--- src/rtl/zwait_arb.sv ---
// zwait_arb: Z80 wait-request arbiter, single clock domain (fclk).
//
// Collects single-cycle wait strobes from up to NSRC Z80-side sources and
// serves them one at a time in round-robin order. While a source is served
// the Z80 is held in WAIT (wait_n low) and the AVR is interrupted
// (spiint_n low). The service ends on the AVR's wait_end strobe or,
// optionally, on a timeout.
//
// Optional feature macro: ZWAIT_TIMEOUT_EN
//   defined   - timeout counter present; SERVE also ends after tmo_limit
//               cycles (tmo_limit = 0 disables it); tmo_flag records it.
//   undefined - no counter; tmo_limit/tmo_clr ignored; tmo_flag tied 0.
//
// Parameters:
//   NSRC  - number of wait sources (2..7)
//   TMO_W - width of the timeout counter and of tmo_limit
//
// Ports:
//   fclk      in   system clock
//   rst       in   synchronous reset, active-high
//   wait_req  in   [NSRC]  request strobes, bit i = source i
//   wait_mask in   [NSRC]  per-source enable, 1 = enabled
//   wait_end  in   acknowledge strobe from the SPI/AVR side
//   tmo_limit in   [TMO_W] timeout length in fclk cycles, 0 = disabled
//   tmo_clr   in   clears tmo_flag
//   waits     out  [7]     one-hot of the source in service, 0 when none
//   wait_src  out  [3]     id of the source in service (holds last value)
//   pending   out  [NSRC]  latched requests not yet served
//   wait_n    out  Z80 WAIT, active-low
//   spiint_n  out  AVR interrupt, active-low
//   tmo_flag  out  sticky flag, set when a service ended by timeout

module zwait_arb #(
  parameter int NSRC  = 7,
  parameter int TMO_W = 16
) (
  input  logic             fclk,
  input  logic             rst,
  input  logic [NSRC-1:0]  wait_req,
  input  logic [NSRC-1:0]  wait_mask,
  input  logic             wait_end,
  input  logic [TMO_W-1:0] tmo_limit,
  input  logic             tmo_clr,
  output logic [6:0]       waits,
  output logic [2:0]       wait_src,
  output logic [NSRC-1:0]  pending,
  output logic             wait_n,
  output logic             spiint_n,
  output logic             tmo_flag
);

  typedef enum logic [1:0] {IDLE, SERVE, RELEASE} state_t;

  state_t          state, state_d;
  logic [2:0]      last_src, last_src_d;
  logic [6:0]      waits_d;
  logic [2:0]      wait_src_d;
  logic [NSRC-1:0] pending_d;
  logic [NSRC-1:0] clr;
  logic            wait_n_d, spiint_n_d;
  logic            tmo_hit;
  logic [2:0]      grant, grant_hi, grant_lo;
  logic            found_hi;

  // Round-robin pick: the lowest pending source above last_src wins;
  // if there is none, wrap around to the lowest pending source overall.
  // Scanning downward lets the last assignment be the lowest index.
  always_comb begin
    grant_hi = '0;
    grant_lo = '0;
    found_hi = 1'b0;
    for (int i = NSRC - 1; i >= 0; i--) begin
      if (pending[i]) begin
        grant_lo = 3'(i);
        if (i > int'(last_src)) begin
          grant_hi = 3'(i);
          found_hi = 1'b1;
        end
      end
    end
    grant = found_hi ? grant_hi : grant_lo;
  end

`ifdef ZWAIT_TIMEOUT_EN
  logic [TMO_W-1:0] tmo_cnt;

  // The counter sits at zero outside SERVE, so it is zero on the first
  // SERVE cycle; reaching limit-1 means this is the limit-th SERVE cycle.
  assign tmo_hit = (state == SERVE) && (tmo_limit != '0) &&
                   (tmo_cnt == tmo_limit - TMO_W'(1));

  // Timeout counter and sticky flag; a timeout that coincides with
  // wait_end is treated as a normal end, and a set beats a clear.
  always_ff @(posedge fclk) begin
    if (rst) begin
      tmo_cnt  <= '0;
      tmo_flag <= 1'b0;
    end else begin
      if (state == SERVE) tmo_cnt <= tmo_cnt + TMO_W'(1);
      else                tmo_cnt <= '0;
      if (tmo_hit && !wait_end) tmo_flag <= 1'b1;
      else if (tmo_clr)         tmo_flag <= 1'b0;
    end
  end
`else
  logic unused_tmo;

  assign tmo_hit    = 1'b0;
  assign tmo_flag   = 1'b0;
  assign unused_tmo = ^{tmo_limit, tmo_clr};
`endif

  // Next-state and next-output logic. Outputs are computed one cycle
  // ahead so that every output comes straight from a flop.
  always_comb begin
    state_d    = state;
    waits_d    = waits;
    wait_src_d = wait_src;
    last_src_d = last_src;
    wait_n_d   = wait_n;
    spiint_n_d = spiint_n;
    clr        = '0;
    case (state)
      IDLE: begin
        if (|pending) begin
          state_d    = SERVE;
          waits_d    = 7'b1 << grant;
          wait_src_d = grant;
          last_src_d = grant;
          wait_n_d   = 1'b0;
          spiint_n_d = 1'b0;
        end
      end
      SERVE: begin
        if (wait_end || tmo_hit) begin
          state_d    = RELEASE;
          clr        = waits[NSRC-1:0];
          waits_d    = '0;
          wait_n_d   = 1'b1;
          spiint_n_d = 1'b1;
        end
      end
      RELEASE: state_d = IDLE;
      default: state_d = IDLE;
    endcase
    // The served source's bit is dropped only as SERVE ends, so a repeat
    // strobe from it during SERVE is absorbed rather than queued again.
    pending_d = (pending | (wait_req & wait_mask)) & wait_mask & ~clr;
  end

  // State and output registers.
  always_ff @(posedge fclk) begin
    if (rst) begin
      state    <= IDLE;
      waits    <= '0;
      wait_src <= '0;
      last_src <= 3'(NSRC - 1);
      pending  <= '0;
      wait_n   <= 1'b1;
      spiint_n <= 1'b1;
    end else begin
      state    <= state_d;
      waits    <= waits_d;
      wait_src <= wait_src_d;
      last_src <= last_src_d;
      pending  <= pending_d;
      wait_n   <= wait_n_d;
      spiint_n <= spiint_n_d;
    end
  end

endmodule

--- config.mk ---
export PLATFORM = ihp-sg13g2
export DESIGN_NAME = zwait_arb
export DESIGN_NICKNAME = d
export VERILOG_FILES = /design/src/rtl/zwait_arb.sv
export SDC_FILE = /design/constraint.sdc
export NUM_CORES = 1
export LEC_CHECK = 0
export ABC_AREA = 1
export ABC_CLOCK_PERIOD_IN_PS = 2600
export BUFFER_PORTS_ARGS = -buffer_cell sg13g2_buf_1
export CAP_MARGIN = 20
export CORE_MARGIN = 25
export CORE_UTILIZATION = 54
export DETAILED_ROUTE_END_ITERATION = 6
export HOLD_SLACK_MARGIN = 0.12
export PLACE_DENSITY = 0.94
export SLEW_MARGIN = 20
export SYNTH_ARGS = -nofsm -noshare
export SYNTH_HDL_FRONTEND = slang
export SYNTH_SLANG_ARGS = --single-unit
--- constraint.sdc ---
create_clock -name fclk -period 2.6 [get_ports fclk]
set_input_delay 0.26 -clock fclk [delete_from_list [all_inputs] [get_ports fclk]]
set_output_delay 0.26 -clock fclk [all_outputs]
set_load 0.01 [all_outputs]
* Word-level counts from Yosys, hierarchy flattened *
Cells that the tools add are included.
W data, S select, Z words.

word-level totals
  bits of input ports = 34
  word-level logic and storage cells = 70
  register bits after elaboration = 23

cells by class
  reductions and logical operators = 6
  bitwise logic cells = 5
  $lt $le $gt $ge = 6
  equal/unequal tests = 3
  multiplexer cells = 43
  shifts and indexed selects = 1

operator list
  operator               number
  $mux W3                20
  $mux W7                4
  $and A7 B7 Y7          3
  $mux W1                14
  $pmux W7 S2            1
  $gt A3 B3 Y1 const A   3
  $not A7 Y7             1
  $or A7 B7 Y7           1
  $reduce_or A7 Y1       1
  $shl A1 B3 Y7 const A  1
  $gt A2 B3 Y1 const A   2
  $mux W2                2
  $ne A2 B2 Y1 const B   2
  $pmux W2 S2            1
  $reduce_and A2 Y1      2
  $gt A1 B3 Y1 const A   1
  $reduce_and A3 Y1      1
  $eq A2 B1 Y1 const B   1
  $logic_not A2 Y1       1
  $pmux W1 S2            1
  $reduce_bool A2 Y1     1

* Depth between registers and ports, before layout *
Gate-level depths: netlist of run 1.

  depth in word-level cells = 17
  mapped depth = 11
  depth with buffers taken out = 11

* Least setup slack after synthesis of run 1 *
No wires, ideal clock.

  path type = register to register
  start point = register last_src[2]
  end point = register waits[5]
  data arrival time = 831 ps
  library setup time = 123 ps
  cell stages (with the launch flop) = 9
  slack = 1646 ps
  buffers on the path = 0
  path through = dfrbpq_1 nor2_2 nand2_2 nand3_1 inv_2 nand2_2 nor2_2 nand3_1 a21oi_1

between the ends
  word-level cells in the longest chain between the ends = 17
  elaborated cells on any way between the ends = 34
  classes of those cells = order compare: 6; shift: 1; mux: 27

ends and longest elaborated chain
  element                             RTL line  text
  start, declared                     55        logic [2:0] last_src, last_src_d;
  start signal, assigned              157       last_src <= 3'(NSRC - 1);
  start signal, assigned              165       last_src <= last_src_d;
  $gt A3 B3 Y1                        75        if (i > int'(last_src)) begin
  $mux W1 or $mux W3 (tied branches)  75
  $mux W1 or $mux W3 (tied branches)  73        if (pending[i]) begin
  $mux W1 or $mux W3 (tied branches)  75
  $mux W1 or $mux W3 (tied branches)  73
  $mux W1 or $mux W3 (tied branches)  75
  $mux W1 or $mux W3 (tied branches)  73
  $mux W1 or $mux W3 (tied branches)  75
  $mux W1 or $mux W3 (tied branches)  73
  $mux W1 or $mux W3 (tied branches)  75
  $mux W1 or $mux W3 (tied branches)  73
  $mux W1 or $mux W3 (tied branches)  75
  $mux W1 or $mux W3 (tied branches)  73
  $mux W3 *                           81        grant = found_hi ? grant_hi : grant_lo;
  $shl A1 B3 Y7 *                     127       waits_d = 7'b1 << grant;
  $mux W7 *                           125       if (|pending) begin
  $pmux W7 S2 *                       123       case (state)
  end signal, assigned                163       waits <= waits_d;
  end, declared                       44        output logic [6:0] waits,

Mark *: on every way between the ends. The rest lies on a longest branch, timed or not. The select of a mux whose other input is x is not followed.
A chain may end at the register's enable or synchronous reset.

* Final worst setup path of run 1 *
  start point = register pending[4]
  end point = register waits[1]

between the ends
  word-level cells in the longest chain between the ends = 11
  elaborated cells on any way between the ends = 26
  classes of those cells = eq/ne: 1; shift: 1; mux: 22; reduce/logical: 2

ends and longest elaborated chain
  element                             RTL line  text
  start, declared                     46        output logic [NSRC-1:0] pending,
  start signal, assigned              166       pending <= pending_d;
  $mux W3 or $mux W1 (tied branches)  73
  $mux W3 or $mux W1 (tied branches)  75
  $mux W3 or $mux W1 (tied branches)  73
  $mux W3 or $mux W1 (tied branches)  75
  $mux W3 or $mux W1 (tied branches)  73
  $mux W3 or $mux W1 (tied branches)  75
  $mux W3 or $mux W1 (tied branches)  73
  $mux W3                             81
  $shl A1 B3 Y7                       127
  $mux W7                             125
  $pmux W7 S2                         123

Several ways; a longest one is shown, not always the timed one. The select of a mux whose other input is x is not followed.

==> results of run 1 <==
## final cells by class
cell class	instances	area share
tie	23	0.0604
multi-input combinational	123	0.391
clock inverter	2	0.00394
inverter	15	0.0381
clock buffer	5	0.0164
timing repair buffer	38	0.0998
sequential	22	0.390
## sequential cells by signal, indices dropped and copies added, names as in the netlist
| signal | cells |
|---|---|
| pending | 7 |
| wait_src | 3 |
| state | 2 |
| waits | 7 |
| last_src | 2 |
| spiint_n | 1 |
## critical path, stage by stage, from the launching register on
cell and delay [ns]:
dfrbpq_1 0.25, inv_2 0.05, nand3b_1 0.10, nand2b_1 0.12, nand2_2 0.11, inv_4 0.06
nor2_2 0.14, nand2_1 0.09, a21oi_1 0.10
## logic make-up after synthesis
family                 count (synthesis)  share of synthesized area
buffers and inverters                 20                     0.0706
and+or+nand+nor                       90                      0.332
other                                  2                    0.00621
AOI/OAI and AO/OA                     33                      0.130
DFF                                   22                      0.461
## routing by layer
| layer | part of all wire | up-vias | track usage |
|---|---|---|---|
| Metal1 | - | 648 | - |
| Metal2 | 0.59 | 483 | 0.138 |
| Metal3 | 0.38 | 30 | 0.0718 |
| Metal4 | 0.027 | 0 | 0.00102 |
| Metal5 | 0 | - | 0 |
## report_power, final
part / internal (W) / switching (W)
logic: 0.0000479 / 0.0000859
clock network: 0.0000408 / 0.0000725
registers: 0.000489 / 0.0000189
## cell usage after synthesis
library cell / count / area share
a21oi_1: 22 / 0.085
nand3b_1: 1 / 0.0054
nand3_1: 12 / 0.047
buf_4: 1 / 0.0062
buf_1: 3 / 0.0093
inv_4: 3 / 0.014
nor2_1: 9 / 0.028
nor3_1: 1 / 0.0039
tielo: 1 / 0.0031
inv_1: 8 / 0.019
buf_8: 1 / 0.010
tiehi: 1 / 0.0031
a21oi_2: 1 / 0.0062
nor2_2: 7 / 0.033
nor2b_1: 11 / 0.043
nand2_2: 11 / 0.051
o21ai_1: 10 / 0.039
nand2_1: 34 / 0.11
nand4_1: 1 / 0.0047
inv_2: 4 / 0.012
dfrbpq_1: 22 / 0.46
nand2b_1: 3 / 0.012
## how the worst max path moves through the flow
stage / endpoint / slack (ns) / cells after the start / start
after detailed placement: waits[1] / 1.45 / 8 / pending[4]
after global routing: waits[1] / 1.30 / 8 / pending[4]
final: waits[1] / 1.45 / 8 / pending[4]
after CTS: waits[1] / 1.42 / 8 / pending[4]
after global placement: waits[3] / 1.51 / 8 / last_src[2]
after floorplan: waits[5] / 1.65 / 8 / last_src[2]
## per-stage QoR
step                      area [um2]  cells  hold slack [ns]
final                           2760    228            0.218
after CTS                       2760    228            0.213
after detailed placement        2710    221            0.279
after global placement          2710    221            0.274
after floorplan                 2490    188            0.295
after global routing            2760    228            0.205
==> run summary, run 1 <==
status - finished clean
FF-to-FF Start - pending[4]
average size of a mapped cell - 14.0 um2
clock slew at reported path FFs - 0.06 ns
share of cells above drive strength 1 - 0.136
largest net degree at the start of global routing - 9
RSZ-0062 raised after global routing - false
reg2reg setup slack - 1.45 ns
Seq/Total Area, Yosys - 0.461
# IOs - 54
Tap Cells - 0
Setup Fix Bufs, Post-CTS - 0
cts hold-fix bufs - 0
Seq cells post-synth - 22
fin crit share - 0.443
Initial DRC Count - 67
MaxCap Viol Count - 0
final HPWL from detailed placement - 3.88 mm
vias in the first global route - 1189
register area - 1080 um2
Sink Count - 22
Hold Path Sink - state[1]
DIE WIDTH - 116 um
wire per inst - 20.7 um
Pre-Repair DR Iteration Count - 4
full die area - 13400 um2
CP Capture Type - flop
final setup violation count - 0
commonest non-fill, non-tap cell in the layout - buf_1
yosys warns - 1
Final Hold Vio Count - 0
Tot Pwr - 0.000755 W
setup_tns - 0 ns
H-tree depth - 2
Cell Area, Synth - 2340 um2
initial antenna violation count - 0
reg2reg end - waits[1]
Post-DRT Antenna Nets - 0
TritonCTS clock tree - done
DR vias/cell - 5.09
VDD IR max - 0.00298 V
pre-CTS setup slack - 1.45 ns
hold wc startpoint - rst
Initial Util - 0.558
Metal3 wire length - 1.80 mm
Core ar. - 4190 um2
total wire length - 4.71 mm
Skew-Pair Late Insertion Delay - 0.21 ns
row count - 17
port bufs - 35
Arr. time, crit path - 1.22 ns
Hold Path Class - in -> reg
Multi-input gate area - 1080 um2
maximum clock path buffer count - 2
CP Max Fanout - 8
vias - 1161
Gate Count Post-Synth - 167
Worst-Margin Slew - 0.187 ns
gr ovfl total - 0
hold path cells - 2
synthesis-to-layout area growth - 18.2%
Post-CTS Resized - 0
Vert. Die Dim - 116 um
setup ws final - 1.45 ns
diodes inserted - 0
Slew Viols, Final - 0
first-pass GRT wire length - 7.66 mm
Reg2Reg Depth - 8
minimum clock period - 1.15 ns
clock skew - 0.0150 ns
Netlist cell types - 22
Metal4 wire len - 128 um
wire length on Metal2 - 2.78 mm
max-fanout violation count - 0
GPL Wtd Cong - 0.498
commonest cells after routing, fill and taps aside - buf_1, nand2_1, a21oi_1, dfrbpq_1, tiehi
GRT Total Usage - 0.0508
Leak - 99.7 nW
Startpoint Class - flop
critical path class - reg -> reg
Num CTS Buffers - 5
fillcell total - 229
Power Dens Cells - 273 nW/um2
root buffer cell - buf_2
Worst EP required - 2.67 ns
final core occ - 0.659
Max Freq - 867 MHz
# DRC - 0
nets@finish - 262
slew margin rel. - 0.926
Note: power is estimated with default switching activity, not from simulation.
==> inputs of run 2 (changes only) <==
--- a/config.mk
+++ b/config.mk
@@ -6,14 +6,14 @@
 export NUM_CORES = 1
 export LEC_CHECK = 0
 export ABC_AREA = 1
-export ABC_CLOCK_PERIOD_IN_PS = 2600
+export ABC_CLOCK_PERIOD_IN_PS = 1000
 export BUFFER_PORTS_ARGS = -buffer_cell sg13g2_buf_1
 export CAP_MARGIN = 20
 export CORE_MARGIN = 25
-export CORE_UTILIZATION = 54
+export CORE_UTILIZATION = 45
 export DETAILED_ROUTE_END_ITERATION = 6
 export HOLD_SLACK_MARGIN = 0.12
-export PLACE_DENSITY = 0.94
+export PLACE_DENSITY = 0.85
 export SLEW_MARGIN = 20
 export SYNTH_ARGS = -nofsm -noshare
 export SYNTH_HDL_FRONTEND = slang
==> constraint.sdc (replaced) <==
create_clock -name fclk -period 1 [get_ports fclk]
set_input_delay 0.1 -clock fclk [delete_from_list [all_inputs] [get_ports fclk]]
set_output_delay 0.1 -clock fclk [all_outputs]
set_load 0.01 [all_outputs]
==> run 2 against run 1 <==
The flow now finishes with violations (setup timing). Cell count increased by 18%. Sequential share of layout area decreased by 5.1 points. Global-route usage increased by 0.27 points. Critical path type unchanged. Routed wire length increased by 13%. Critical endpoint unchanged.
==> run summary, run 2 (same netlist as run 1, synthesis figures left out) <==
status - finished, violations left
failing checks - setup timing
full die area - 14900 um2 (+11%)
CP Capture Type - flop
Worst-Margin Slew - 0.170 ns (-0.0164 ns)
RSZ-0062 raised after global routing - true
row count - 18 (+1)
Num CTS Buffers - 5 (unchanged)
MaxCap Viol Count - 0 (unchanged)
vias in the first global route - 1400 (+18%)
minimum clock period - 1.07 ns (-0.0820 ns)
GRT Total Usage - 0.0535 (+0.00274)
Initial DRC Count - 65 (-3.0%)
placed cell count - 247 (+12%)
# DRC - 0 (unchanged)
Vert. Die Dim - 122 um (+5.4%)
total wire length - 5.32 mm (+13%)
fin crit share - 1.07 (+0.627)
initial antenna violation count - 0 (unchanged)
Worst path max stage delay - 0.23 ns (-0.02 ns)
first-pass GRT wire length - 8.65 mm (+13%)
Crit path max-delay family - simple AND/OR/NAND/NOR gates
Post-DRT Antenna Nets - 0 (unchanged)
Startpoint Class - flop
share of cells above drive strength 1 - 0.187 (+0.0506)
final HPWL from detailed placement - 4.09 mm (+5.3%)
Max Freq - 934 MHz (+7.7%)
fin area - 3220 um2 (+17%)
DIE WIDTH - 122 um (+5.4%)
Skew-Pair Late Insertion Delay - 0.19 ns (-0.02 ns)
Leak - 118 nW (+18%)
vias - 1332 (+15%)
Sink Count - 22 (unchanged)
Power Dens Cells - 669 nW/um2 (+140%)
Slew Viols, Final - 0 (unchanged)
H-tree depth - 2 (unchanged)
critical path class - reg -> reg
Worst EP required - 1.06 ns (-1.61 ns)
top flop regs - pending: 7 flops, waits: 7 flops, wait_src: 3 flops
critical-path cell list - nand2_2 -> nor2b_1 -> nor2b_1 -> nand3_1 -> a21oi_2 -> nand3_1 -> a21oi_1
Core ar. - 4870 um2 (+16%)
final setup violation count - 11 (+11)
# IOs - 54 (unchanged)
wire per inst - 19.8 um (-4.0%)
max-fanout violation count - 0 (unchanged)
DR vias/cell - 4.97 (-2.4%)
Pre-Repair DR Iteration Count - 4 (unchanged)
VDD IR max - 0.00664 V (+120%)
diodes inserted - 0 (unchanged)
root buffer cell - buf_4
Hold Path Class - in -> reg
commonest cells after routing, fill and taps aside - buf_1, nand2_1, tiehi, a21oi_1, nand2_2
port bufs - 35 (unchanged)
Tap Cells - 0 (unchanged)
GPL Wtd Cong - 0.482 (-3.3%)
Arr. time, crit path - 1.14 ns (-0.08 ns)
Initial Util - 0.481 (-0.0769)
nets@finish - 302 (+15%)
clock slew at reported path FFs - 0.04 ns (-0.02 ns)
clock skew - 0.00348 ns (-0.0115 ns)
TritonCTS clock tree - done
Crit path buffers/inverters - 0 (-2)
setup ws final - -0.0709 ns (-1.52 ns)
non-filler cells in the finished layout - 268 (+18%)
slew margin rel. - 0.932 (+0.00656)
CP max-delay cell - dfrbpq_2
gr ovfl total - 0 (unchanged)
Final Hold Vio Count - 0 (unchanged)
CP Max Fanout - 6 (-2)
Placed Instance Area - 2900 um2 (+7.2%)
largest net degree at the start of global routing - 9 (unchanged)
commonest non-fill, non-tap cell in the layout - buf_1
synthesis-to-layout area growth - 37.9%
maximum clock path buffer count - 2 (unchanged)
run 2: routing by layer:
metal | share of wire | wire length [um] | vias up | GRT usage
Metal5 | 0 | 0 | - | 0
Metal1 | - | - | 736 | -
Metal3 | 0.38 | 2020 | 23 | 0.0773
Metal2 | 0.61 | 3220 | 573 | 0.145
Metal4 | 0.014 | 77 | 0 | 0
run 2: metrics by stage:
| step | worst slack (ns) | total power, W | setup TNS, ns | hold WS (ns) | utilization |
|---|---|---|---|---|---|
| global placement | -0.0764 | 0.00172 | -0.498 | 0.276 | 0.596 |
| global route | -0.177 | 0.00227 | -1.65 | 0.124 | 0.663 |
| detailed placement | -0.108 | 0.00173 | -0.637 | 0.278 | 0.596 |
| CTS | -0.0598 | 0.00215 | -0.272 | 0.122 | 0.656 |
| floorplan | 0.0463 | 0.00158 | 0 | 0.210 | - |
| finish | -0.0709 | 0.00216 | -0.477 | 0.125 | 0.663 |
run 2: final cells by class:
class	instances	area [um2]
fillers	261	1640
multi-input cells	123	1110
flip-flops and latches	22	1090
repair buffers	78	662
tie cells	23	167
inverters	15	105
clock buffers	5	72.6
clock inverters	2	10.9
run 2: worst paths after layout:
check	start	to	slack, ns	cells past startpoint
hold / removal	wait_mask[1]	pending[1]	0.13	4
setup / recovery	last_src[2]	waits[1]	-0.07	7
setup reg to reg	last_src[2]	waits[1]	-0.07	7
hold reg to reg	waits[1]	pending[1]	0.29	1
run 2: worst min-delay path: stages:
cell and delay (ns):
buf_1 0.05, nor2b_1 0.07, o21ai_1 0.04, a21oi_1 0.03
run 2: timing repair:
action | CTS | global route
gates resized for setup | 12 | 4
setup buffers | 2 | 2
hold buffers | 10 | 0
endpoints found under the setup margin | 12 | 13
pin swaps | 10 | 6
endpoints found under the hold margin | 9 | 0
run 2: power by group:
part           internal [W]  total, W  switching (W)
Clock              0.000190  0.000377       0.000187
Combinational      0.000189  0.000448       0.000259
Sequential          0.00129   0.00133      0.0000448
Total               0.00167   0.00216       0.000491
==> inputs of run 3 (changes only) <==
--- a/config.mk
+++ b/config.mk
@@ -7,13 +7,14 @@
 export LEC_CHECK = 0
 export ABC_AREA = 1
 export ABC_CLOCK_PERIOD_IN_PS = 1000
-export BUFFER_PORTS_ARGS = -buffer_cell sg13g2_buf_1
 export CAP_MARGIN = 20
 export CORE_MARGIN = 25
-export CORE_UTILIZATION = 45
+export CORE_UTILIZATION = 55
 export DETAILED_ROUTE_END_ITERATION = 6
+export DONT_BUFFER_PORTS = 1
 export HOLD_SLACK_MARGIN = 0.12
-export PLACE_DENSITY = 0.85
+export PLACE_DENSITY = 0.84
+export REMOVE_ABC_BUFFERS = 1
 export SLEW_MARGIN = 20
 export SYNTH_ARGS = -nofsm -noshare
 export SYNTH_HDL_FRONTEND = slang
==> run 3 against run 2 <==
The run ends with hold timing, setup timing unresolved. Critical endpoint unchanged. Largest power group unchanged. First-iteration DRC count grew to 2.5 times the previous value. Clock skew is 0.0037 ns higher. Routed wire length is 4.3% higher. Utilization is 13 points higher. Non-clock buffer count is 27 lower. Largest cell class unchanged. Global-route usage is 0.36 points higher. Worst hold slack worse by 0.18 ns. Combinational power is 3% lower. Count of clock-buffer cells in the layout stayed put. Setup slack worse by 0.077 ns.
==> run summary, run 3 (same netlist as run 1, synthesis figures left out) <==
Num CTS Buffers - 5 (unchanged)
Core ar. - 3890 um2 (-20%)
fin crit share - 1.15 (+0.0773)
DIE WIDTH - 115 um (-5.6%)
full die area - 13300 um2 (-11%)
Initial Util - 0.601 (+0.121)
fin area - 3100 um2 (-4.0%)
commonest non-fill, non-tap cell in the layout - nand2_1
row count - 16 (-2)
first-pass GRT wire length - 8.58 mm (-0.83%)
Hold Path Class - in -> reg
share of cells above drive strength 1 - 0.237 (+0.0499)
Final Hold Vio Count - 10 (+10)
TritonCTS clock tree - done
Worst EP required - 1.07 ns (about the same)
Sequential Power Share - 0.644 (+0.027)
# DRC - 0 (unchanged)
H-tree depth - 2 (unchanged)
minimum clock period - 1.15 ns (+0.0773 ns)
Sink Count - 22 (unchanged)
RSZ-0062 raised after global routing - true
Tap Cells - 0 (unchanged)
DR vias/cell - 5.66 (+14%)
Slew Viols, Final - 0 (unchanged)
root buffer cell - buf_2
Initial DRC Count - 164 (+150%)
cts hold-fix bufs - 17 (+7)
Pre-Repair DR Iteration Count - 4 (unchanged)
VDD IR max - 0.00743 V (+12%)
final core occ - 0.796 (+0.133)
status - finished, violations left
Startpoint Class - flop
clock slew at reported path FFs - 0.07 ns (+0.03 ns)
max-fanout violation count - 0 (unchanged)
GPL Wtd Cong - 0.499 (+3.6%)
vias - 1365 (+2.5%)
Clock power frac - 0.146 (-0.029)
setup ws final - -0.148 ns (-0.0773 ns)
synthesis-to-layout area growth - 32.4%
pre-CTS setup slack - -0.129 ns (-0.0210 ns)
Placed Instance Area - 2620 um2 (-9.6%)
final HPWL from detailed placement - 3.97 mm (-3.0%)
GRT Total Usage - 0.0571 (+0.00356)
vias in the first global route - 1291 (-7.8%)
CP Max Fanout - 6 (unchanged)
Max Freq - 871 MHz (-6.7%)
placed cell count - 209 (-15%)
# IOs - 54 (unchanged)
gr ovfl total - 0 (unchanged)
diodes inserted - 0 (unchanged)
commonest cells after routing, fill and taps aside - nand2_1, buf_1, tiehi, a21oi_1, dlygate4sd3_1
top flop regs - pending: 7 flops, waits: 7 flops, wait_src: 3 flops
port bufs - 0 (-100%)
total wire length - 5.54 mm (+4.3%)
MaxCap Viol Count - 0 (unchanged)
P_sw - 0.000502 W (+2.2%)
Vert. Die Dim - 115 um (-5.6%)
Arr. time, crit path - 1.22 ns (+0.08 ns)
critical path class - reg -> reg
wire per inst - 23.0 um (+16%)
initial antenna violation count - 0 (unchanged)
non-filler cells in the finished layout - 241 (-10%)
Hold WS - -0.0583 ns (-0.183 ns)
Skew-Pair Late Insertion Delay - 0.20 ns (about the same)
Int Power - 0.00158 W (-5.3%)
CP Capture Type - flop
slew margin rel. - 0.934 (+0.00224)
Sw Ratio - 0.242 (+0.0138)
maximum clock path buffer count - 2 (unchanged)
Leak - 73.4 nW (-38%)
largest net degree at the start of global routing - 22 (+13)
Power Dens Cells - 672 nW/um2 (+0.42%)
Post-DRT Antenna Nets - 0 (unchanged)
Comb pwr share - 0.209 (about the same)
nets@finish - 275 (-8.9%)
final setup violation count - 12 (+1)
clock skew - 0.00719 ns (+0.00371 ns)
Worst-Margin Slew - 0.164 ns (-0.00562 ns)
failing checks - hold timing, setup timing
-- run 3: changes by cell type in the layout (fill, tap and decap cells not counted), moves of 2 or more --
cell and change:
dlygate4sd3_1 +7, nor2b_2 +2, buf_1 -38, buf_2 +8, nor2b_1 -2, buf_4 -5
-- run 3: layout make-up --
class                   instances  area [um2]
tie cells                      23         167
clock inverters                 2        10.9
multi-input cells             123        1120
inverters                      15         107
fillers                       161         795
clock buffers                   5        45.4
repair buffers                 51         552
flip-flops and latches         22        1090
-- run 3: worst paths after layout --
| check | start | endpoint | slack (ns) | cells past startpoint |
|---|---|---|---|---|
| min | rst | waits[3] | -0.06 | 1 |
| min reg2reg | waits[1] | pending[1] | 0.35 | 1 |
| max | last_src[2] | waits[1] | -0.15 | 9 |
| max reg2reg | last_src[2] | waits[1] | -0.15 | 9 |
-- run 3: what timing repair did --
item / 4_1_cts / 5_1_grt
setup endpoints to repair: 12 / 16
setup buffers: 7 / 2
gates resized for setup: 12 / 13
pin swaps: 9 / 8
endpoints found under the hold margin: 22 / 12
-- run 3: worst max-delay path, cell delays in order (launching register included) --
cell,delay (ns)
dfrbpq_2,0.24
nor2_2,0.09
nand2_2,0.07
nand3_1,0.09
buf_1,0.10
inv_2,0.04
buf_2,0.07
a21oi_2,0.10
nand3_1,0.12
a21oi_1,0.10
-- run 3: metrics by stage --
| stage | setup TNS [ns] | power, W |
|---|---|---|
| 2_1_floorplan | 0 | 0.00157 |
| 3_5_place_dp | -0.968 | 0.00169 |
| 4_1_cts | -0.809 | 0.00204 |
| 6_report | -1.26 | 0.00208 |
| 5_1_grt | -2.26 | 0.00216 |
| 3_3_place_gp | -0.367 | 0.00167 |
-- run 3: power by group through the flow --
stage	Clock [W]	Sequential, W	Combinational [W]
after floorplan	0	0.00134	0.000225
after global routing	0.000342	0.00135	0.000477
after detailed placement	0	0.00136	0.000334
after global placement	0	0.00135	0.000322
after CTS	0.000306	0.00134	0.000398
final	0.000305	0.00134	0.000435
-- run 3: metal layers --
| metal | track usage | vias to the layer above | routed length (um) |
|---|---|---|---|
| Metal1 | - | 678 | - |
| Metal2 | 0.161 | 615 | 3060 |
| Metal3 | 0.0775 | 70 | 2070 |
| Metal4 | 0 | 2 | 393 |
| Metal5 | 0 | - | 18 |
